This run uses the ASAP7 PDK with modified .lib files. The gates' delay, capacitance and power values were changed, so the results differ from those of the original ASAP7. The other PDK files (.lef, .gds, wire RC) are unchanged.

File: config.mk
export PLATFORM = asap7
export DESIGN_NAME = sdram_port_arbiter
export DESIGN_NICKNAME = d
export VERILOG_FILES = /design/src/rtl/sdram_arb_pkg.sv /design/src/rtl/sdram_arb_select.sv /design/src/rtl/sdram_port_arbiter.sv
export SDC_FILE = /design/constraint.sdc
export NUM_CORES = 1
export LEC_CHECK = 0
export BUFFER_PORTS_ARGS = -buffer_cell BUFx2_ASAP7_75t_R
export CAP_MARGIN = 20
export CORE_MARGIN = 1
export CORE_UTILIZATION = 52
export CORNER = WC
export DETAILED_ROUTE_END_ITERATION = 8
export HOLD_SLACK_MARGIN = 6.0
export PLACE_DENSITY = 0.85
export SETUP_SLACK_MARGIN = 10.0
export SLEW_MARGIN = 20
export SYNTH_ARGS = -nofsm -noshare
export SYNTH_HDL_FRONTEND = slang
export SYNTH_SLANG_ARGS = --single-unit
export WC_NLDM_LIB_FILES = /design/modified/asap7sc7p5t_AO_RVT_SS_nldm_211120.lib /design/modified/asap7sc7p5t_INVBUF_RVT_SS_nldm_220122.lib /design/modified/asap7sc7p5t_OA_RVT_SS_nldm_211120.lib /design/modified/asap7sc7p5t_SIMPLE_RVT_SS_nldm_211120.lib /design/modified/asap7sc7p5t_SEQ_RVT_SS_nldm_220123.lib
File: constraint.sdc
# times in ps, capacitances in fF
create_clock -name clk -period 1080 [get_ports clk]
set_input_delay 324 -clock clk [delete_from_list [all_inputs] [get_ports clk]]
set_output_delay 324 -clock clk [all_outputs]
set_load 1 [all_outputs]
File: src/rtl/sdram_arb_pkg.sv
// Shared types and constants for the three-port SDRAM command-port arbiter.
package sdram_arb_pkg;

    localparam int NUM_PORTS = 3;

    typedef logic [1:0] port_idx_t;

    localparam port_idx_t PORT_VGA = 2'd0;
    localparam port_idx_t PORT_CPU = 2'd1;
    localparam port_idx_t PORT_AUX = 2'd2;

    typedef enum logic [1:0] {
        IDLE    = 2'd0,
        ISSUE   = 2'd1,
        RESPOND = 2'd2
    } state_t;

    // One-hot ack vector for a granted port index; index 3 never occurs.
    function automatic logic [NUM_PORTS-1:0] port_onehot(input port_idx_t idx);
        logic [NUM_PORTS-1:0] oh;
        oh = '0;
        case (idx)
            PORT_VGA: oh = 3'b001;
            PORT_CPU: oh = 3'b010;
            PORT_AUX: oh = 3'b100;
            default:  oh = '0;
        endcase
        return oh;
    endfunction

endpackage

File: src/rtl/sdram_arb_select.sv
// Combinational winner selection: port 0 fixed priority with starvation guard,
// ports 1 and 2 round-robin.
module sdram_arb_select
    import sdram_arb_pkg::*;
#(
    parameter int STARVE_LIMIT = 8,
    parameter int CNT_W        = $clog2(STARVE_LIMIT + 1)
) (
    input  logic [NUM_PORTS-1:0] req,
    input  logic [CNT_W-1:0]     starve_cnt,
    input  port_idx_t            rr_last,
    output port_idx_t            grant,
    output logic                 grant_valid
);

    logic others;
    logic starved;

    always_comb begin
        others      = req[PORT_CPU] | req[PORT_AUX];
        starved     = int'(starve_cnt) >= STARVE_LIMIT;
        grant_valid = |req;
        grant       = PORT_VGA;
        if (req[PORT_VGA] && (!starved || !others)) begin
            grant = PORT_VGA;
        end else if (rr_last == PORT_CPU) begin
            // Port 2 is next in turn; fall back to port 1 if it is idle.
            grant = req[PORT_AUX] ? PORT_AUX : PORT_CPU;
        end else begin
            grant = req[PORT_CPU] ? PORT_CPU : PORT_AUX;
        end
    end

endmodule

File: src/rtl/sdram_port_arbiter.sv
// Shares the SDRAM controller command port between VGA DMA, CPU and aux DMA;
// one single-word transaction outstanding at a time.
module sdram_port_arbiter
    import sdram_arb_pkg::*;
#(
    parameter int ADDR_WIDTH   = 24,
    parameter int DATA_WIDTH   = 16,
    parameter int STARVE_LIMIT = 8
) (
    input  logic                  clk,
    input  logic                  reset_in,

    input  logic                  p0_req,
    input  logic                  p0_wr,
    input  logic [ADDR_WIDTH-1:0] p0_addr,
    input  logic [DATA_WIDTH-1:0] p0_wdata,
    input  logic [1:0]            p0_bytesel,
    output logic                  p0_ack,

    input  logic                  p1_req,
    input  logic                  p1_wr,
    input  logic [ADDR_WIDTH-1:0] p1_addr,
    input  logic [DATA_WIDTH-1:0] p1_wdata,
    input  logic [1:0]            p1_bytesel,
    output logic                  p1_ack,

    input  logic                  p2_req,
    input  logic                  p2_wr,
    input  logic [ADDR_WIDTH-1:0] p2_addr,
    input  logic [DATA_WIDTH-1:0] p2_wdata,
    input  logic [1:0]            p2_bytesel,
    output logic                  p2_ack,

    output logic [DATA_WIDTH-1:0] rdata,

    output logic                  mem_req,
    output logic                  mem_wr,
    output logic [ADDR_WIDTH-1:0] mem_addr,
    output logic [DATA_WIDTH-1:0] mem_wdata,
    output logic [1:0]            mem_bytesel,
    input  logic                  mem_ack,
    input  logic [DATA_WIDTH-1:0] mem_rdata
);

    localparam int CNT_W = $clog2(STARVE_LIMIT + 1);

    state_t               state;
    state_t               next_state;
    port_idx_t            g;
    port_idx_t            rr_last;
    logic [CNT_W-1:0]     starve_cnt;
    logic [NUM_PORTS-1:0] ack;

    logic [NUM_PORTS-1:0] req;
    port_idx_t            grant;
    logic                 grant_valid;
    logic                 others;

    logic                  sel_wr;
    logic [ADDR_WIDTH-1:0] sel_addr;
    logic [DATA_WIDTH-1:0] sel_wdata;
    logic [1:0]            sel_bytesel;

    assign req    = {p2_req, p1_req, p0_req};
    assign others = p1_req | p2_req;

    sdram_arb_select #(
        .STARVE_LIMIT (STARVE_LIMIT),
        .CNT_W        (CNT_W)
    ) u_select (
        .req         (req),
        .starve_cnt  (starve_cnt),
        .rr_last     (rr_last),
        .grant       (grant),
        .grant_valid (grant_valid)
    );

    always_comb begin
        sel_wr      = p0_wr;
        sel_addr    = p0_addr;
        sel_wdata   = p0_wdata;
        sel_bytesel = p0_bytesel;
        case (grant)
            PORT_CPU: begin
                sel_wr      = p1_wr;
                sel_addr    = p1_addr;
                sel_wdata   = p1_wdata;
                sel_bytesel = p1_bytesel;
            end
            PORT_AUX: begin
                sel_wr      = p2_wr;
                sel_addr    = p2_addr;
                sel_wdata   = p2_wdata;
                sel_bytesel = p2_bytesel;
            end
            default: ;
        endcase
    end

    always_ff @(posedge clk) begin
        if (reset_in) begin
            state <= IDLE;
        end else begin
            state <= next_state;
        end
    end

    always_comb begin
        next_state = state;
        case (state)
            IDLE:    if (grant_valid) next_state = ISSUE;
            ISSUE:   if (mem_ack)     next_state = RESPOND;
            RESPOND: next_state = IDLE;
            default: next_state = IDLE;
        endcase
    end

    always_ff @(posedge clk) begin
        if (reset_in) begin
            g           <= PORT_VGA;
            rr_last     <= PORT_AUX;
            starve_cnt  <= '0;
            ack         <= '0;
            rdata       <= '0;
            mem_req     <= 1'b0;
            mem_wr      <= 1'b0;
            mem_addr    <= '0;
            mem_wdata   <= '0;
            mem_bytesel <= '0;
        end else begin
            ack <= '0;
            if (state == IDLE && grant_valid) begin
                g           <= grant;
                mem_req     <= 1'b1;
                mem_wr      <= sel_wr;
                mem_addr    <= sel_addr;
                mem_wdata   <= sel_wdata;
                mem_bytesel <= sel_bytesel;
                // Count port-0 wins only while someone else is waiting.
                if (grant == PORT_VGA) begin
                    if (others) begin
                        if (starve_cnt != CNT_W'(STARVE_LIMIT)) begin
                            starve_cnt <= starve_cnt + CNT_W'(1);
                        end
                    end else begin
                        starve_cnt <= '0;
                    end
                end else begin
                    starve_cnt <= '0;
                    rr_last    <= grant;
                end
            end
            if (state == ISSUE && mem_ack) begin
                mem_req <= 1'b0;
                ack     <= port_onehot(g);
                if (!mem_wr) begin
                    rdata <= mem_rdata;
                end
            end
        end
    end

    assign p0_ack = ack[PORT_VGA];
    assign p1_ack = ack[PORT_CPU];
    assign p2_ack = ack[PORT_AUX];

endmodule
File: asap7_excerpts/config.mk
# Excerpt of asap7/config.mk
# The design's config.mk overrides what is set with ?=.
export DONT_USE_CELLS          = *x1p*_ASAP7* *xp*_ASAP7*
export DONT_USE_CELLS          += SDF* ICG*
export IO_PLACER_H             ?= M4
export IO_PLACER_V             ?= M5
export PLACE_DENSITY ?= 0.60
export MIN_ROUTING_LAYER       ?= M2
export MIN_CLK_ROUTING_LAYER   ?= M4
export MAX_ROUTING_LAYER       ?= M7
File: asap7_excerpts/tech.lef
# Excerpt of asap7/lef/asap7_tech_1x_201209.lef
LAYER M2
  TYPE ROUTING ;
  DIRECTION HORIZONTAL ;
  WIDTH 0.018 ;
  PITCH 0.045 0.036 ;
END M2
LAYER M3
  TYPE ROUTING ;
  DIRECTION VERTICAL ;
  PITCH 0.036 ;
  WIDTH 0.018 ;
END M3
LAYER M4
  TYPE ROUTING ;
  DIRECTION HORIZONTAL ;
  PITCH 0.048 ;
  WIDTH 0.024 ;
END M4
LAYER M5
  TYPE ROUTING ;
  DIRECTION VERTICAL ;
  PITCH 0.048 ;
  WIDTH 0.024 ;
END M5
LAYER M6
  TYPE ROUTING ;
  DIRECTION HORIZONTAL ;
  PITCH 0.064 ;
  WIDTH 0.032 ;
END M6
LAYER M7
  TYPE ROUTING ;
  DIRECTION VERTICAL ;
  PITCH 0.064 ;
  WIDTH 0.032 ;
  TYPE ROUTING ;
  DIRECTION VERTICAL ;
END M7
# Excerpt of asap7/lef/asap7sc7p5t_28_R_1x_220121a.lef
SITE asap7sc7p5t
  CLASS CORE ;
  SIZE 0.054 BY 0.270 ;
END asap7sc7p5t
File: asap7_excerpts/setRC.tcl
# Excerpt of asap7/setRC.tcl
# Resistance in kohm and capacitance in fF, per um of wire. Final timing uses extracted values instead.
set_layer_rc -layer M2 -resistance 4.62311E-02 -capacitance 1.84542E-01
set_layer_rc -layer M3 -resistance 3.63251E-02 -capacitance 1.53955E-01
set_layer_rc -layer M4 -resistance 2.03083E-02 -capacitance 1.89434E-01
set_layer_rc -layer M5 -resistance 1.93005E-02 -capacitance 1.71593E-01
set_layer_rc -layer M6 -resistance 1.18619E-02 -capacitance 1.76146E-01
set_layer_rc -layer M7 -resistance 1.25311E-02 -capacitance 1.47030E-01
set_wire_rc -signal -resistance 3.23151E-02 -capacitance 1.73323E-01
set_wire_rc -clock -resistance 5.13971E-02 -capacitance 1.44549E-01
File: asap7_excerpts/modified/cells.lib
/* modified .lib (not the original values) */
/* An excerpt, not the whole library; the values are the modified ones that the flow read. It holds,
   for a selection of cell families, the type with the most total area after synthesis of run 1. It
   also covers part of the worst setup path after synthesis of run 1. Some of that path's arcs have
   their delay table, with only the index points near the path's slews and loads. Where several
   tables fit an arc's edges, the slowest sets its delay; tables that set no delay on this path are
   left out. The other tables are samples, cut to their first index points. All files have the units
   and conditions of the first. Everything else is left out. */
/* /design/modified/asap7sc7p5t_AO_RVT_SS_nldm_211120.lib (modified) */
library (asap7sc7p5t_AO_RVT_SS_nldm_211120) {
  delay_model : table_lookup;
  capacitive_load_unit (1,ff);
  leakage_power_unit : "1pW";
  time_unit : "1ps";
  voltage_unit : "1V";
  nom_voltage : 0.63;
  lu_table_template (delay_template_7x7_x1) {
    variable_1 : input_net_transition;
    variable_2 : total_output_net_capacitance;
  }
  power_lut_template (power_template_7x7_x1) {
    variable_1 : input_transition_time;
    variable_2 : total_output_net_capacitance;
  }
  cell (AO222x2_ASAP7_75t_R) {
    area : 0.17496;
    leakage_power () {
      value : 3383.31;
    }
    pin (Y) {
      direction : output;
      function : "(A1 * A2) + (B1 * B2) + (C1 * C2)";
      internal_power () {
        related_pin : "C2";
        when : "(!A1 * !A2 * !B1 * !B2 * C1)";
        rise_power (power_template_7x7_x1) {
          index_1 ("5, 10, 20");
          index_2 ("1.44, 2.88");
          values ( \
            "0.102419, 0.105985", \
            "0.101621, 0.105253", \
            "0.0997703, 0.103276" \
          );
        }
      }
    }
    pin (A1) {
      direction : input;
      capacitance : 0.389522;
      rise_capacitance : 0.3865;
      fall_capacitance : 0.389522;
    }
    pin (A2) {
      direction : input;
      capacitance : 0.366552;
      rise_capacitance : 0.366552;
      fall_capacitance : 0.36575;
    }
    pin (B1) {
      direction : input;
      capacitance : 0.387157;
      rise_capacitance : 0.383745;
      fall_capacitance : 0.387157;
    }
    pin (B2) {
      direction : input;
      capacitance : 0.354386;
      rise_capacitance : 0.354386;
      fall_capacitance : 0.353018;
    }
    pin (C1) {
      direction : input;
      capacitance : 0.421534;
      rise_capacitance : 0.421534;
      fall_capacitance : 0.420772;
    }
    pin (C2) {
      direction : input;
      capacitance : 0.38814;
      rise_capacitance : 0.38814;
      fall_capacitance : 0.383932;
    }
  }
  cell (AO22x1_ASAP7_75t_R) {
    area : 0.13122;
    pin (Y) {
      direction : output;
      function : "(A1 * A2) + (B1 * B2)";
      timing () {
        related_pin : "B1";
        timing_sense : positive_unate;
        timing_type : combinational;
        when : "(!A1 * A2 * B2)";
        cell_fall (delay_template_7x7_x1) {
          index_1 ("10, 20, 40");
          index_2 ("0.72, 1.44");
          values ( \
            "41.6944, 47.1519", \
            "44.7752, 50.254", \
            "51.6822, 57.1892" \
          );
        }
      }
    }
    pin (A1) {
      direction : input;
      capacitance : 0.26751;
      rise_capacitance : 0.26751;
      fall_capacitance : 0.266433;
    }
    pin (A2) {
      direction : input;
      capacitance : 0.293123;
      rise_capacitance : 0.291294;
      fall_capacitance : 0.293123;
    }
    pin (B1) {
      direction : input;
      capacitance : 0.284754;
      rise_capacitance : 0.284754;
      fall_capacitance : 0.28107;
    }
    pin (B2) {
      direction : input;
      capacitance : 0.304443;
      rise_capacitance : 0.304443;
      fall_capacitance : 0.304302;
    }
  }
}
/* /design/modified/asap7sc7p5t_INVBUF_RVT_SS_nldm_220122.lib (modified) */
library (asap7sc7p5t_INVBUF_RVT_SS_nldm_211120) {
  lu_table_template (delay_template_7x7_x1) {
    variable_1 : input_net_transition;
    variable_2 : total_output_net_capacitance;
  }
  power_lut_template (power_template_7x7_x1) {
    variable_1 : input_transition_time;
    variable_2 : total_output_net_capacitance;
  }
  cell (BUFx6f_ASAP7_75t_R) {
    area : 0.1458;
    leakage_power () {
      value : 4186.71;
    }
    pin (Y) {
      direction : output;
      function : "A";
      timing () {
        related_pin : "A";
        timing_sense : positive_unate;
        timing_type : combinational;
        cell_fall (delay_template_7x7_x1) {
          index_1 ("20, 40");
          index_2 ("2.88, 5.76");
          values ( \
            "47.5335, 53.1176", \
            "58.8865, 64.5087" \
          );
        }
      }
      internal_power () {
        related_pin : "A";
        rise_power (power_template_7x7_x1) {
          index_1 ("5, 10, 20");
          index_2 ("2.88, 5.76, 11.52");
          values ( \
            "0.247846, 0.258395, 0.268255", \
            "0.244944, 0.255279, 0.265266", \
            "0.237843, 0.246397, 0.251719" \
          );
        }
      }
    }
    pin (A) {
      direction : input;
      capacitance : 0.761083;
      rise_capacitance : 0.761083;
      fall_capacitance : 0.760254;
    }
  }
  cell (INVx1_ASAP7_75t_R) {
    area : 0.04374;
    leakage_power () {
      value : 495.011;
    }
    pin (Y) {
      direction : output;
      function : "!A";
      timing () {
        related_pin : "A";
        timing_sense : negative_unate;
        timing_type : combinational;
        cell_rise (delay_template_7x7_x1) {
          index_1 ("5, 10");
          index_2 ("0.72, 1.44, 2.88");
          values ( \
            "11.7245, 17.2555, 28.1769", \
            "13.8125, 19.3816, 30.3155" \
          );
        }
      }
    }
    pin (A) {
      direction : input;
      capacitance : 0.428287;
      rise_capacitance : 0.428287;
      fall_capacitance : 0.427803;
    }
  }
}
/* /design/modified/asap7sc7p5t_OA_RVT_SS_nldm_211120.lib (modified) */
library (asap7sc7p5t_OA_RVT_SS_nldm_211120) {
  lu_table_template (delay_template_7x7_x1) {
    variable_1 : input_net_transition;
    variable_2 : total_output_net_capacitance;
  }
  cell (OA211x2_ASAP7_75t_R) {
    area : 0.11664;
    leakage_power () {
      value : 2379.4;
    }
    pin (Y) {
      direction : output;
      function : "(A1 * B * C) + (A2 * B * C)";
    }
    pin (A1) {
      direction : input;
      capacitance : 0.348439;
      rise_capacitance : 0.346542;
      fall_capacitance : 0.348439;
    }
    pin (A2) {
      direction : input;
      capacitance : 0.37068;
      rise_capacitance : 0.37068;
      fall_capacitance : 0.370334;
    }
    pin (B) {
      direction : input;
      capacitance : 0.281005;
      rise_capacitance : 0.281005;
      fall_capacitance : 0.27715;
    }
    pin (C) {
      direction : input;
      capacitance : 0.28887;
      rise_capacitance : 0.28887;
      fall_capacitance : 0.283567;
    }
  }
  cell (OAI21x1_ASAP7_75t_R) {
    area : 0.11664;
    pin (Y) {
      direction : output;
      function : "(!A1 * !A2) + (!B)";
      timing () {
        related_pin : "B";
        timing_sense : negative_unate;
        timing_type : combinational;
        when : "(!A1 * A2)";
        cell_fall (delay_template_7x7_x1) {
          index_1 ("40, 80");
          index_2 ("1.44, 2.88");
          values ( \
            "36.3475, 46.7436", \
            "48.2016, 62.0716" \
          );
        }
      }
    }
    pin (A1) {
      direction : input;
      capacitance : 0.791745;
      rise_capacitance : 0.791745;
      fall_capacitance : 0.78423;
    }
    pin (A2) {
      direction : input;
      capacitance : 0.673263;
      rise_capacitance : 0.673263;
      fall_capacitance : 0.671824;
    }
    pin (B) {
      direction : input;
      capacitance : 0.899021;
      rise_capacitance : 0.898313;
      fall_capacitance : 0.899021;
    }
  }
}
/* /design/modified/asap7sc7p5t_SIMPLE_RVT_SS_nldm_211120.lib (modified) */
library (asap7sc7p5t_SIMPLE_RVT_SS_nldm_211120) {
  lu_table_template (delay_template_7x7_x1) {
    variable_1 : input_net_transition;
    variable_2 : total_output_net_capacitance;
  }
  cell (AND3x1_ASAP7_75t_R) {
    area : 0.08748;
    leakage_power () {
      value : 1839.52;
    }
    pin (Y) {
      direction : output;
      function : "(A * B * C)";
    }
    pin (A) {
      direction : input;
      capacitance : 0.471854;
      rise_capacitance : 0.47046;
      fall_capacitance : 0.471854;
    }
    pin (B) {
      direction : input;
      capacitance : 0.439574;
      rise_capacitance : 0.439574;
      fall_capacitance : 0.431706;
    }
    pin (C) {
      direction : input;
      capacitance : 0.438895;
      rise_capacitance : 0.438895;
      fall_capacitance : 0.429506;
    }
  }
  cell (AND3x2_ASAP7_75t_R) {
    area : 0.10206;
    pin (Y) {
      direction : output;
      function : "(A * B * C)";
      timing () {
        related_pin : "C";
        timing_sense : positive_unate;
        timing_type : combinational;
        cell_fall (delay_template_7x7_x1) {
          index_1 ("20, 40, 80");
          index_2 ("1.44, 2.88, 5.76");
          values ( \
            "36.1068, 41.2182, 50.0379", \
            "44.0806, 49.1822, 58.0042", \
            "56.4754, 61.8139, 70.9538" \
          );
        }
      }
    }
    pin (A) {
      direction : input;
      capacitance : 0.471338;
      rise_capacitance : 0.471191;
      fall_capacitance : 0.471338;
    }
    pin (B) {
      direction : input;
      capacitance : 0.438155;
      rise_capacitance : 0.438155;
      fall_capacitance : 0.429968;
    }
    pin (C) {
      direction : input;
      capacitance : 0.466311;
      rise_capacitance : 0.466311;
      fall_capacitance : 0.457206;
    }
  }
  cell (NAND2x1_ASAP7_75t_R) {
    area : 0.08748;
    leakage_power () {
      value : 764.925;
    }
    pin (Y) {
      direction : output;
      function : "(!A) + (!B)";
      timing () {
        related_pin : "A";
        timing_sense : negative_unate;
        timing_type : combinational;
        cell_rise (delay_template_7x7_x1) {
          index_1 ("5, 10");
          index_2 ("0.72, 1.44, 2.88");
          values ( \
            "13.8885, 18.2924, 26.9145", \
            "15.414, 19.8557, 28.5137" \
          );
        }
      }
    }
    pin (A) {
      direction : input;
      capacitance : 0.860156;
      rise_capacitance : 0.860156;
      fall_capacitance : 0.829951;
    }
    pin (B) {
      direction : input;
      capacitance : 0.859733;
      rise_capacitance : 0.859647;
      fall_capacitance : 0.859733;
    }
  }
  cell (NOR2x1_ASAP7_75t_R) {
    area : 0.08748;
    leakage_power () {
      value : 797.993;
    }
    pin (Y) {
      direction : output;
      function : "(!A * !B)";
      timing () {
        related_pin : "A";
        timing_sense : negative_unate;
        timing_type : combinational;
        cell_rise (delay_template_7x7_x1) {
          index_1 ("5, 10, 20");
          index_2 ("0.72, 1.44");
          values ( \
            "21.4748, 28.636", \
            "23.9883, 31.2026", \
            "28.3394, 35.6076" \
          );
        }
      }
    }
    pin (A) {
      direction : input;
      capacitance : 0.78037;
      rise_capacitance : 0.757866;
      fall_capacitance : 0.78037;
    }
    pin (B) {
      direction : input;
      capacitance : 0.793193;
      rise_capacitance : 0.793193;
      fall_capacitance : 0.791763;
    }
  }
  cell (OR3x1_ASAP7_75t_R) {
    area : 0.08748;
    leakage_power () {
      value : 1273.84;
    }
    pin (Y) {
      direction : output;
      function : "(A) + (B) + (C)";
      timing () {
        related_pin : "A";
        timing_sense : positive_unate;
        timing_type : combinational;
        cell_rise (delay_template_7x7_x1) {
          index_1 ("5, 10, 20");
          index_2 ("0.72, 1.44");
          values ( \
            "34.2664, 42.9473", \
            "37.3729, 46.0965", \
            "43.568, 52.2453" \
          );
        }
      }
    }
    pin (A) {
      direction : input;
      capacitance : 0.36795;
      rise_capacitance : 0.36795;
      fall_capacitance : 0.367454;
    }
    pin (B) {
      direction : input;
      capacitance : 0.342305;
      rise_capacitance : 0.337887;
      fall_capacitance : 0.342305;
    }
    pin (C) {
      direction : input;
      capacitance : 0.342654;
      rise_capacitance : 0.336668;
      fall_capacitance : 0.342654;
    }
  }
}
/* /design/modified/asap7sc7p5t_SEQ_RVT_SS_nldm_220123.lib (modified) */
library (asap7sc7p5t_SEQ_RVT_SS_nldm_220123) {
  lu_table_template (delay_template_7x7) {
    variable_1 : input_net_transition;
    variable_2 : total_output_net_capacitance;
  }
  power_lut_template (passive_power_template_7x1) {
    variable_1 : input_transition_time;
  }
  cell (DFFHQNx1_ASAP7_75t_R) {
    area : 0.2916;
    leakage_power () {
      value : 1920.43;
    }
    pin (QN) {
      direction : output;
      function : "IQN";
      timing () {
        related_pin : "CLK";
        timing_sense : non_unate;
        timing_type : rising_edge;
        cell_rise (delay_template_7x7) {
          index_1 ("5, 10");
          index_2 ("0.72, 1.44");
          values ( \
            "94.3841, 104.853", \
            "96.8597, 107.321" \
          );
        }
      }
    }
    pin (CLK) {
      direction : input;
      capacitance : 0.415373;
      rise_capacitance : 0.415307;
      fall_capacitance : 0.415373;
      internal_power () {
        when : "(!D * !QN)";
        fall_power (passive_power_template_7x1) {
          index_1 ("5, 10");
          values ( \
            "0.230164, 0.229091" \
          );
        }
      }
    }
    pin (D) {
      direction : input;
      capacitance : 0.487995;
      rise_capacitance : 0.487995;
      fall_capacitance : 0.482351;
    }
    ff (IQN,IQNN) {
      clocked_on : "CLK";
      next_state : "!D";
    }
  }
}
(results with the modified .lib)
* Word level (Yosys, flattened, before mapping) *
Cells that the tools add are included.

operators by class
  add/sub/neg operators = 1
  magnitude comparators = 1
  eq/ne operators = 10
  multiplexer cells = 15
  bitwise operators = 4
  reduce and logical (&&, ||, !) cells = 16

operators by type and width
  kind                   number
  $pmux W24 S2           1
  $pmux W16 S2           1
  $mux W2                6
  $mux W4                3
  $pmux W3 S3            1
  $eq A2 B1 Y1 const B   4
  $pmux W2 S2            2
  $reduce_and A2 Y1      4
  $logic_not A2 Y1       3
  $add A4 B1 Y4 const B  1
  $eq A2 B2 Y1 const B   2
  $ge A4 B4 Y1 const B   1
  $ne A2 B2 Y1 const B   2
  $ne A4 B4 Y1 const B   1
  $reduce_or A2 Y1       2
  $logic_and A1 B1 Y1    3
  $ne A3 B3 Y1 const B   1
  $not A1 Y1             3
  $reduce_or A3 Y1       1
  $logic_not A1 Y1       2
  $pmux W1 S2            1
  $logic_or A1 B1 Y1     1
  $or A1 B1 Y1           1

storage, ports and cells
  register bits = 73
  output and inout port bits = 63
  logic and storage cells = 58

* Longest topological paths before layout *
Gate-level depths: netlist of run 1.

  word-level depth = 8
  gate-level depth with buffers = 7
  depth with buffers taken out = 5

* By module *
Synthesis of run 1 repeated with hierarchy kept, for this count alone.

unflattened totals
  cells, all modules = 651
  area total of the unflattened synthesis = 71.486 sq um

by module, submodules not included
  module              times used  cells each  area each (sq um)  seq. area each (sq um)
  sdram_port_arbiter  1           641         70.436             21.287
  sdram_arb_select    1           10          1.050              0.000

* Worst setup path after synthesis of run 1 *
Ideal clock, no wire load.

  path type = input to register
  start = in p0_req
  end = reg mem_addr[0]
  setup time = 12.8 ps
  data arrival time = 702.6 ps
  data required time = 1067.2 ps
  setup slack = 364.6 ps
  stages = 7
  path buffers = 3
  cell sequence = BUFx2 OAI21x1 AND3x2 BUFx2 AO22x1 AO222x2 BUFx6f

on the way
  longest elaborated chain between the ends = 4
  elaborated cells between the ends (all ways) = 7

ends and longest elaborated chain
  element                                              RTL line                   source
  from (decl)                                          sdram_port_arbiter.sv:13   input logic p0_req,
  $logic_and A1 B1 Y1                                  sdram_arb_select.sv:24     if (req[PORT_VGA] && (!starved || !others)) begin
  $mux W2                                              sdram_arb_select.sv:24
  $eq A2 B2 Y1 / $eq A2 B1 Y1 (equally long branches)  sdram_port_arbiter.sv:83   case (grant)
  $pmux W24 S2                                         sdram_port_arbiter.sv:83
  to (signal assigned)                                 sdram_port_arbiter.sv:136  mem_addr <= sel_addr;
  to (decl)                                            sdram_port_arbiter.sv:38   output logic [ADDR_WIDTH-1:0] mem_addr,

Several ways; a longest one is shown, not always the timed one.
A chain may end at the register's enable or synchronous reset.

* Worst setup path in the final report of run 1 *
  start = reg mem_wr
  end = out mem_wr

RTL lines
  element                 RTL line                   source
  from (decl)             sdram_port_arbiter.sv:37   output logic mem_wr,
  from (signal assigned)  sdram_port_arbiter.sv:135  mem_wr <= sel_wr;

No word-level cell between the ends.

* Use of the excerpt's cells after synthesis of run 1 *
instances and area
  cell              number  total area (sq um)
  DFFHQNx1          73      21.287
  AO222x2           40      6.998
  BUFx6f            47      6.853
  AO22x1            40      5.249
  INVx1             73      3.193
  OA211x2           20      2.333
  AND3x1            10      0.875
  NAND2x1           6       0.525
  OR3x1             5       0.437
  NOR2x1            4       0.350
  OAI21x1           3       0.350
  AND3x2            1       0.102
  other types (16)  97      8.617
  total             419     57.168

* Cell delays on the worst setup path before layout of run 1 *
Ideal clock, no wire load.

start of the path
  path type = input to register
  arrival at the input port = 324.0 ps

arcs
  cell     arc    transitions  input slew (ps)  fanout  load (fF)  cell delay (ps)  arrival at the output (ps)
  BUFx2    A->Y   rise->rise   0.0              8       4.68       55.9             379.9
  OAI21x1  B->Y   rise->fall   64.1             5       2.34       51.3             431.2
  AND3x2   C->Y   fall->fall   57.9             6       1.99       51.6             482.9
  BUFx2    A->Y   fall->fall   20.7             10      2.81       62.1             544.9
  AO22x1   B1->Y  fall->fall   35.5             1       0.42       47.8             592.8
  AO222x2  C1->Y  fall->fall   16.1             1       0.76       65.0             657.8
  BUFx6f   A->Y   fall->fall   23.4             1       0.48       44.8             702.6

end of the path
  data arrival time = 702.6 ps
  data required time = 1067.2 ps
  setup slack = 364.6 ps

(results with the modified .lib)
==> results of run 1 <==
[power groups by stage]
stage | combinational (W) | sequential (W) | clock, W
after CTS | 0.0000295 | 0.0000383 | 0.0000269
after global routing | 0.0000313 | 0.0000387 | 0.0000292
after global placement | 0.0000287 | 0.0000394 | 0
final | 0.0000293 | 0.0000383 | 0.0000263
after floorplan | 0.0000262 | 0.0000391 | 0
after detailed placement | 0.0000293 | 0.0000395 | 0
[metrics by stage]
stage               hold slack [ps]  std cells   util
CTS                             114        630  0.618
global placement                116        614  0.605
floorplan                       105        419      -
finish                          112        630  0.618
global route                    120        630  0.618
detailed placement              115        614  0.605
[path summary, 6_finish.rpt]
path / from / to / slack [ps] / cells after the start
max: mem_wr$_SDFFE_PP0P_ / mem_wr / 309 / 3
min: mem_req$_SDFFE_PP0P_ / mem_req$_SDFFE_PP0P_ / 112 / 1
max reg2reg: state[1]$_SDFFE_PP0P_ / mem_addr[6]$_SDFFE_PP0P_ / 510 / 5
min reg2reg: mem_req$_SDFFE_PP0P_ / mem_req$_SDFFE_PP0P_ / 112 / 1
[cell families after synthesis]
group	count (synthesis)
compound gates	141
buf+inv	169
simple gates	36
flops	73
[synthesized netlist by cell type (all sizes together)]
cell	number	area, um^2
AO221	2	0.292
AND3	11	0.977
AND2	5	0.554
NAND2	6	0.525
NAND3	1	0.160
OA211	20	2.33
INV	74	3.25
OA22	1	0.146
AOI21	3	0.350
AOI211	1	0.175
OR2	1	0.175
DFFHQN	73	21.3
OR3	5	0.437
AO22	40	5.25
AO21	22	1.92
OR5	1	0.117
OR4	2	0.204
OAI21	3	0.350
BUF	95	10.4
OA21	8	0.816
NOR2	4	0.350
AO222	40	7.00
AO32	1	0.117
[area by class of cell]
class                      instances  area (um^2)  area share
tap                               76         2.22      0.0335
multi-input combinational        177         22.2       0.337
clock inverter                     7        0.744      0.0113
inverter                          74         3.25      0.0492
sequential                        73         21.3       0.322
timing repair buffer             214         15.7       0.237
clock buffer                       9        0.656     0.00993
[state kept, by name, indices dropped and copies added (netlist names)]
name	cells
mem_wr	1
ack	3
g	2
mem_bytesel	2
state	2
mem_addr	24
starve_cnt	4
mem_req	1
rr_last	2
mem_wdata	16
rdata	16
[cells in the final DEF, fill, tap and decap left out, types with 4 or more instances in the layout]
cell type,instances
NOR2x1,4
AND3x1,10
OR3x1,5
OA21x2,8
OA211x2,20
NAND2x1,6
INVx1,75
AO21x1,22
DFFHQNx1,73
AO222x2,40
AO22x1,40
BUFx2,222
[metal layers]
layer  vias to the layer above  track usage
M1                        1704            -
M2                        2187        0.203
M3                         362        0.199
M4                         150       0.0374
M5                           0       0.0631
M6                           0            0
M7                           -            0
==> flow_metrics.tcl, run 1 <==
set metrics [dict create \
    diodes 0 \
    clk_path_buf_depth 2 \
    status "finished, final reports clean" \
    cts_made_buffers 9 \
    max_stage_delay_ps 131 \
    synth_area_um2 57.2 \
    drive_above_1_share 0.551 \
    vias 4403 \
    powerDensity_nw_per_um2 1420 \
    vias_per_cell 6.99 \
    grt_use_total 0.102 \
    root_buffer "BUFx2" \
    crit_fanout 18 \
    wl_per_cell_um 2.12 \
    fin_crit_ps 771 \
    grt_pass1_vias 4478 \
    start_kind "flop" \
    h-tree-depth 3 \
    rsz0062_at_grt "no" \
    p_switching_w 0.0000368 \
    cts_setup_buffers 0 \
    clk_latency_ps 157 \
    synthToLayoutAreaGrowth_pct 15.6 \
    crit_buf_inv 3 \
    synth_compound_area_frac 0.328 \
    skew_ps 14.8 \
    final_area_um2 66.1 \
    crit_slowest_cell "DFFHQNx1" \
    dpl_cell_area_um2 64.7 \
    grt_pass1_wl_um 2010 \
    crit_required_ps 756 \
    p_int_w 0.0000564 \
    syn_area_per_cell_um2 0.136 \
    fmax_mhz 1300 \
    synth_warnings 1 \
    worst_slew_pin_slew_ps 228 \
    maxCapViolCount 0 \
    nFillCells 528 \
    post-route-period-util 0.714 \
    start_util 0.535 \
    switching_share 0.392 \
    synthAdderAreaFrac 0 \
    overflow 0 \
    core_area_um2 107 \
    seq_power_share 0.408 \
    io_buffers 213 \
    final_nets 700 \
    cts.clk_slew.worst_paths_ps 93 \
    clkPwrFrac 0.280 \
    rows 38 \
    drt_wl_total_um 1340 \
    arrival_ps 447 \
    top_layer "M5" \
    dr_wl_m3_um 611 \
    yosysSeqAreaShare 0.372 \
    synth-seq-cells 73 \
    cts_resized 0 \
    syn_inst 419 \
    setup_ws_ps 309 \
    slew_violations 0 \
    maxSlewHeadroom 0.288 \
    synth_xor_area_frac 0 \
    clkSinkCount 73 \
    drt-initial-drc-count 173 \
    synthDistinctLibCells 28 \
    dp_hpwl_um 1040 \
    setup_viol 0 \
    cts-hold-fix-buffers 0 \
    die-width_um 12.5 \
    ioPinCount 214 \
    crit_type "flop to output port" \
    hold_violations 0 \
    crit_path_end_kind "output port" \
    place_congestion 0.551 \
    dr_wl_m4_um 174 \
    dp_worst_setup_slack_ps 254 \
    cp_cell_sequence "BUFx6f, INVx1, BUFx2" \
    antenna_left 0 \
    path_delay_family "buffers and inverters" \
    hp-class "flop to flop" \
    wl_m2_um 406 \
    p_leak_nw 644 \
    grt_max_degree 43 \
    dr.pass1.iters 4 \
    fp.dieArea_um2 156 \
    drc 0 \
    synth-simple-area-share 0.0612 \
    synth_nets 570 \
    ir_worst_vdd_uv 712 \
    power_w 0.0000939 \
    setup_tns_ps 0 \
    synth_comb_area_leader "compound AO/OA/AOI/OAI gates" \
    cts_tree "done" \
    die_h_um 12.5 \
    share_comb_of_total_power 0.312 \
]
No activity file was read; power rests on OpenSTA's default activity.
==> inputs of run 2 (changes only) <==
CORE_UTILIZATION = 44   (was 52)
PLACE_DENSITY = 0.77   (was 0.85)
clock period = 685 ps   (was 1080 ps; I/O delays follow)
(results with the modified .lib)
==> run 2 against run 1 <==
Power increased by 67%. Non-clock buffer count increased by 5. Sequential share of layout area decreased by 0.80 points. Cell area increased by 2.6%. Worst hold slack got worse by 21 ps. Die area increased by 15%. Clock skew decreased by 6.8 ps.
==> flow_metrics.tcl, run 2 (synthesized netlist as in run 1, its figures left out) <==
set metrics [dict create \
    antenna_left 0 \
    crit_slowest_cell "DFFHQNx1" \
    cts.clk_slew.worst_paths_ps 58 \
    final_common_cell "BUFx2" \
    hold_ws_ps 90.2 \
    largest_reg_flops 24 \
    r2r_cells 5 \
    fp.dieArea_um2 180 \
    worst_slew_pin_slew_ps 214 \
    crit_path_end_kind "output port" \
    ioPinCount 214 \
    cts-hold-fix-buffers 0 \
    vias_per_cell 6.90 \
    worstReg2RegStart "rr_last[1]$_SDFFE_PP1P_" \
    ir_worst_vdd_uv 880 \
    clk_path_buf_depth 2 \
    hp-start "reset_in" \
    dr_wl_m3_um 575 \
    dp_worst_setup_slack_ps 46.2 \
    reg_top3 "mem_addr x24, mem_wdata x16, rdata x16" \
    cp_cell_sequence "BUFx6f, INVx1, BUFx2" \
    start_kind "flop" \
    dp_hpwl_um 1070 \
    grt_max_degree 43 \
    layout_common_cells "BUFx2, INVx1, DFFHQNx1" \
    wl_m2_um 477 \
    io_buffers 213 \
    regToRegSetupSlack_ps 153 \
    drt-initial-drc-count 109 \
    largest_register "mem_addr" \
    crit_type "flop to output port" \
    fmax_mhz 1570 \
    core_area_um2 126 \
    hold_violations 0 \
    cts_setup_buffers 0 \
    maxSlewHeadroom 0.332 \
    place_congestion 0.569 \
    drt_wl_total_um 1360 \
    drive_above_1_share 0.556 \
    grt_use_total 0.0920 \
    crit_required_ps 480 \
    rows 41 \
    final_nets 705 \
    start_util 0.455 \
    skew_ps 8.00 \
    cts_resized 0 \
    diodes 0 \
    rsz0062_at_grt "no" \
    maxCapViolCount 0 \
    clk_latency_ps 156 \
    dr.pass1.iters 4 \
    synthToLayoutAreaGrowth_pct 18.5 \
    whs_endpoint "starve_cnt[2]$_SDFFE_PP0P_" \
    fin_crit_ps 635 \
    worst_r2r_endpoint "mem_addr[7]$_SDFFE_PP0P_" \
    h-tree-depth 3 \
    vias 4422 \
    post-route-period-util 0.927 \
    dr_wl_m4_um 165 \
    hold_depth 2 \
    setup_viol 0 \
    die-width_um 13.4 \
    root_buffer "BUFx4" \
    overflow 0 \
    arrival_ps 430 \
    setup_ws_ps 49.7 \
    setup_tns_ps 0 \
    crit_fanout 18 \
    p_leak_nw 664 \
    powerDensity_nw_per_um2 2310 \
    cts_made_buffers 9 \
    status "finished, final reports clean" \
    die_h_um 13.4 \
    grt_pass1_vias 4355 \
    cts_tree "done" \
    hp-class "input pin to flop" \
    clkSinkCount 73 \
    grt_pass1_wl_um 2080 \
    wl_per_cell_um 2.12 \
    drc 0 \
    max_stage_delay_ps 119 \
    slew_violations 0 \
]
[run 2: changes by cell type in the layout (fill, tap and decap cells not counted), sizes merged]
cell     change
INV          -2
BUF          +5
CKINVDC      +2
[run 2: final cells by class]
cell class                      count  area (um^2)
Fill cell                         646         57.8
Multi-Input combinational cell    177         22.2
Timing Repair Buffer              219         16.4
Sequential cell                    73         21.3
Tap cell                           82         2.39
Clock inverter                      7         1.27
Clock buffer                        9        0.919
Inverter                           74         3.25
[run 2: worst max path at each step]
stage                              startpoint                         end  slack, ps  cells past startpoint
after floorplan                        p0_req    mem_addr[0]$_SDFFE_PP0P_         88                      7
after global placement                 p2_req    mem_addr[7]$_SDFFE_PP0P_         56                      6
after detailed placement               p2_req  mem_wdata[13]$_SDFFE_PP0P_         46                      6
after CTS                 mem_wr$_SDFFE_PP0P_                      mem_wr         43                      3
after global routing      mem_wr$_SDFFE_PP0P_                      mem_wr         18                      3
final                     mem_wr$_SDFFE_PP0P_                      mem_wr         50                      3
[run 2: report_power, final]
group	total, W	switching, W	leakage (nW)	internal (W)
clock	0.0000497	0.0000352	18.2	0.0000145
combinational	0.0000468	0.0000231	524	0.0000232
sequential	0.0000600	0.00000245	122	0.0000574
[run 2: routing by layer]
layer,track usage,up-vias,share of wire
M6,0,0,0
M7,0,-,0
M3,0.160,382,0.42
M5,0.0647,2,0.10
M2,0.193,2197,0.35
M4,0.0406,127,0.12
M1,-,1714,-
[run 2: per-stage QoR]
stage | area (um^2) | total power (W) | util | cells
final | 67.8 | 0.000157 | 0.540 | 641
after global routing | 67.8 | 0.000165 | 0.540 | 641
after CTS | 67.8 | 0.000158 | 0.540 | 641
after detailed placement | 65.6 | 0.000109 | 0.522 | 625
after global placement | 65.6 | 0.000108 | 0.522 | 625
after floorplan | 57.2 | 0.000103 | - | 419
[run 2: worst max-delay path: cells and delay by family (launching register included)]
kind	cells	cell delay (ps)
DFF	1	119
buffers and inverters	3	154
==> inputs of run 3 (changes only) <==
CORE_UTILIZATION = 48   (was 44)
PLACE_DENSITY = 0.8   (was 0.77)
clock period = 730 ps   (was 685 ps; I/O delays follow)
(results with the modified .lib)
==> run 3 against run 2 <==
Critical endpoint unchanged. Count of clock-buffer cells in the layout stayed put. Largest power group unchanged. Global-route usage is 0.33 points higher. Register-to-register slack better by 54 ps. Setup slack better by 25 ps.
==> flow_metrics.tcl, run 3 (synthesized netlist as in run 1, its figures left out) <==
set metrics [dict create \
    largest_register "mem_addr" \
    crit_buf_inv 3 \
    status "finished, final reports clean" \
    skew_ps 10.1 \
    multi_input_area_um2 22.2 \
    reg_top3 "mem_addr x24, mem_wdata x16, rdata x16" \
    die_h_um 12.9 \
    drt-initial-drc-count 177 \
    p_leak_nw 661 \
    hp-class "input pin to flop" \
    clk_latency_ps 159 \
    h-tree-depth 3 \
    io_buffers 213 \
    ir_worst_vdd_uv 1650 \
    p_switching_w 0.0000603 \
    dp_hpwl_um 1030 \
    drive_above_1_share 0.557 \
    start_util 0.488 \
    rows 40 \
    grt_pass1_wl_um 2030 \
    vias_per_cell 6.88 \
    cts_tree "done" \
    max_stage_delay_ps 124 \
    core_area_um2 117 \
    cp_cell_sequence "BUFx6f, INVx1, BUFx2" \
    dpl_cell_area_um2 65.2 \
    nFillCells 602 \
    dr_wl_m4_um 172 \
    start_kind "flop" \
    drt_wl_total_um 1340 \
    cts_made_buffers 9 \
    setup_viol 0 \
    rsz0062_at_grt "no" \
    crit_type "flop to output port" \
    p_int_w 0.0000906 \
    largest_reg_flops 24 \
    final_common_cell "BUFx2" \
    fp.dieArea_um2 167 \
    wl_per_cell_um 2.10 \
    share_comb_of_total_power 0.287 \
    diodes 0 \
    slew_violations 0 \
    seq_power_share 0.372 \
    die-width_um 12.9 \
    grt_pass1_vias 4436 \
    clk_path_buf_depth 2 \
    vias 4383 \
    powerDensity_nw_per_um2 2230 \
    synthToLayoutAreaGrowth_pct 18.9 \
    grt_use_total 0.0952 \
    setup_tns_ps 0 \
    crit_path_end_kind "output port" \
    wl_m2_um 443 \
    crit_fanout 18 \
    dr.pass1.iters 4 \
    ioPinCount 214 \
    fin_crit_ps 655 \
    register_area_um2 21.3 \
    arrival_ps 436 \
    place_congestion 0.531 \
    crit_required_ps 511 \
    antenna_left 0 \
    root_buffer "BUFx4" \
    maxSlewHeadroom 0.343 \
    overflow 0 \
    drc 0 \
    grt_max_degree 43 \
    maxCapViolCount 0 \
    worst_slew_pin_slew_ps 210 \
    crit_slowest_cell "DFFHQNx1" \
    switching_share 0.398 \
    cts.clk_slew.worst_paths_ps 65 \
    final_area_um2 68.0 \
    clkSinkCount 73 \
    dr_wl_m3_um 604 \
    cts_resized 0 \
    fmax_mhz 1530 \
    hold_violations 0 \
    cts-hold-fix-buffers 0 \
    post-route-period-util 0.898 \
    final_nets 703 \
    cts_setup_buffers 0 \
    path_delay_family "buffers and inverters" \
    layout_common_cells "BUFx2, INVx1, DFFHQNx1" \
    clkPwrFrac 0.341 \
]
[run 3: worst reg2reg max path: cells and delay by family (launching register included)]
kind	cells	stage delay [ps]
AOI/OAI and AO/OA	2	115
DFF	1	137
buffers and inverters	1	27
and+or+nand+nor	2	220
[run 3: metal layers]
| metal | up-vias | track usage | part of all wire |
|---|---|---|---|
| M1 | 1710 | - | - |
| M2 | 2193 | 0.195 | 0.33 |
| M3 | 342 | 0.181 | 0.45 |
| M4 | 135 | 0.0435 | 0.13 |
| M5 | 3 | 0.0517 | 0.085 |
| M6 | 0 | 0 | 0.00075 |
| M7 | - | 0 | 0 |
[run 3: area by class of cell]
cell class                 count  area share
clock buffer                   9      0.0135
clock inverter                 7      0.0270
inverter                      74      0.0478
multi-input combinational    177       0.327
sequential                    73       0.313
tap                           80      0.0343
timing repair buffer         217       0.237
[run 3: power by group through the flow]
stage	combinational (W)	clock [W]	sequential, W
3_3_place_gp	0.0000426	0	0.0000583
6_report	0.0000435	0.0000517	0.0000564
5_1_grt	0.0000466	0.0000567	0.0000569
2_1_floorplan	0.0000385	0	0.0000578
4_1_cts	0.0000438	0.0000534	0.0000564
3_5_place_dp	0.0000437	0	0.0000583
[run 3: stage by stage]
stage / cells / worst slack, ps / total power, W / hold slack, ps / util
6_report: 637 / 74.6 / 0.000152 / 101 / 0.580
2_1_floorplan: 419 / 120 / 0.0000963 / 105 / -
4_1_cts: 637 / 64.3 / 0.000154 / 93.0 / 0.580
3_3_place_gp: 621 / 62.9 / 0.000101 / 109 / 0.556
5_1_grt: 637 / 47.7 / 0.000160 / 82.2 / 0.580
3_5_place_dp: 621 / 55.7 / 0.000102 / 111 / 0.556
[run 3: path summary, 6_finish.rpt]
kind                           start                   endpoint  slack (ps)  cells after the start
max              mem_wr$_SDFFE_PP0P_                     mem_wr          75                      3
min                      p1_addr[20]  mem_addr[20]$_SDFFE_PP0P_         101                      2
max reg2reg  rr_last[1]$_SDFFE_PP1P_  mem_wdata[9]$_SDFFE_PP0P_         207                      5
min reg2reg     mem_req$_SDFFE_PP0P_       mem_req$_SDFFE_PP0P_         111                      1
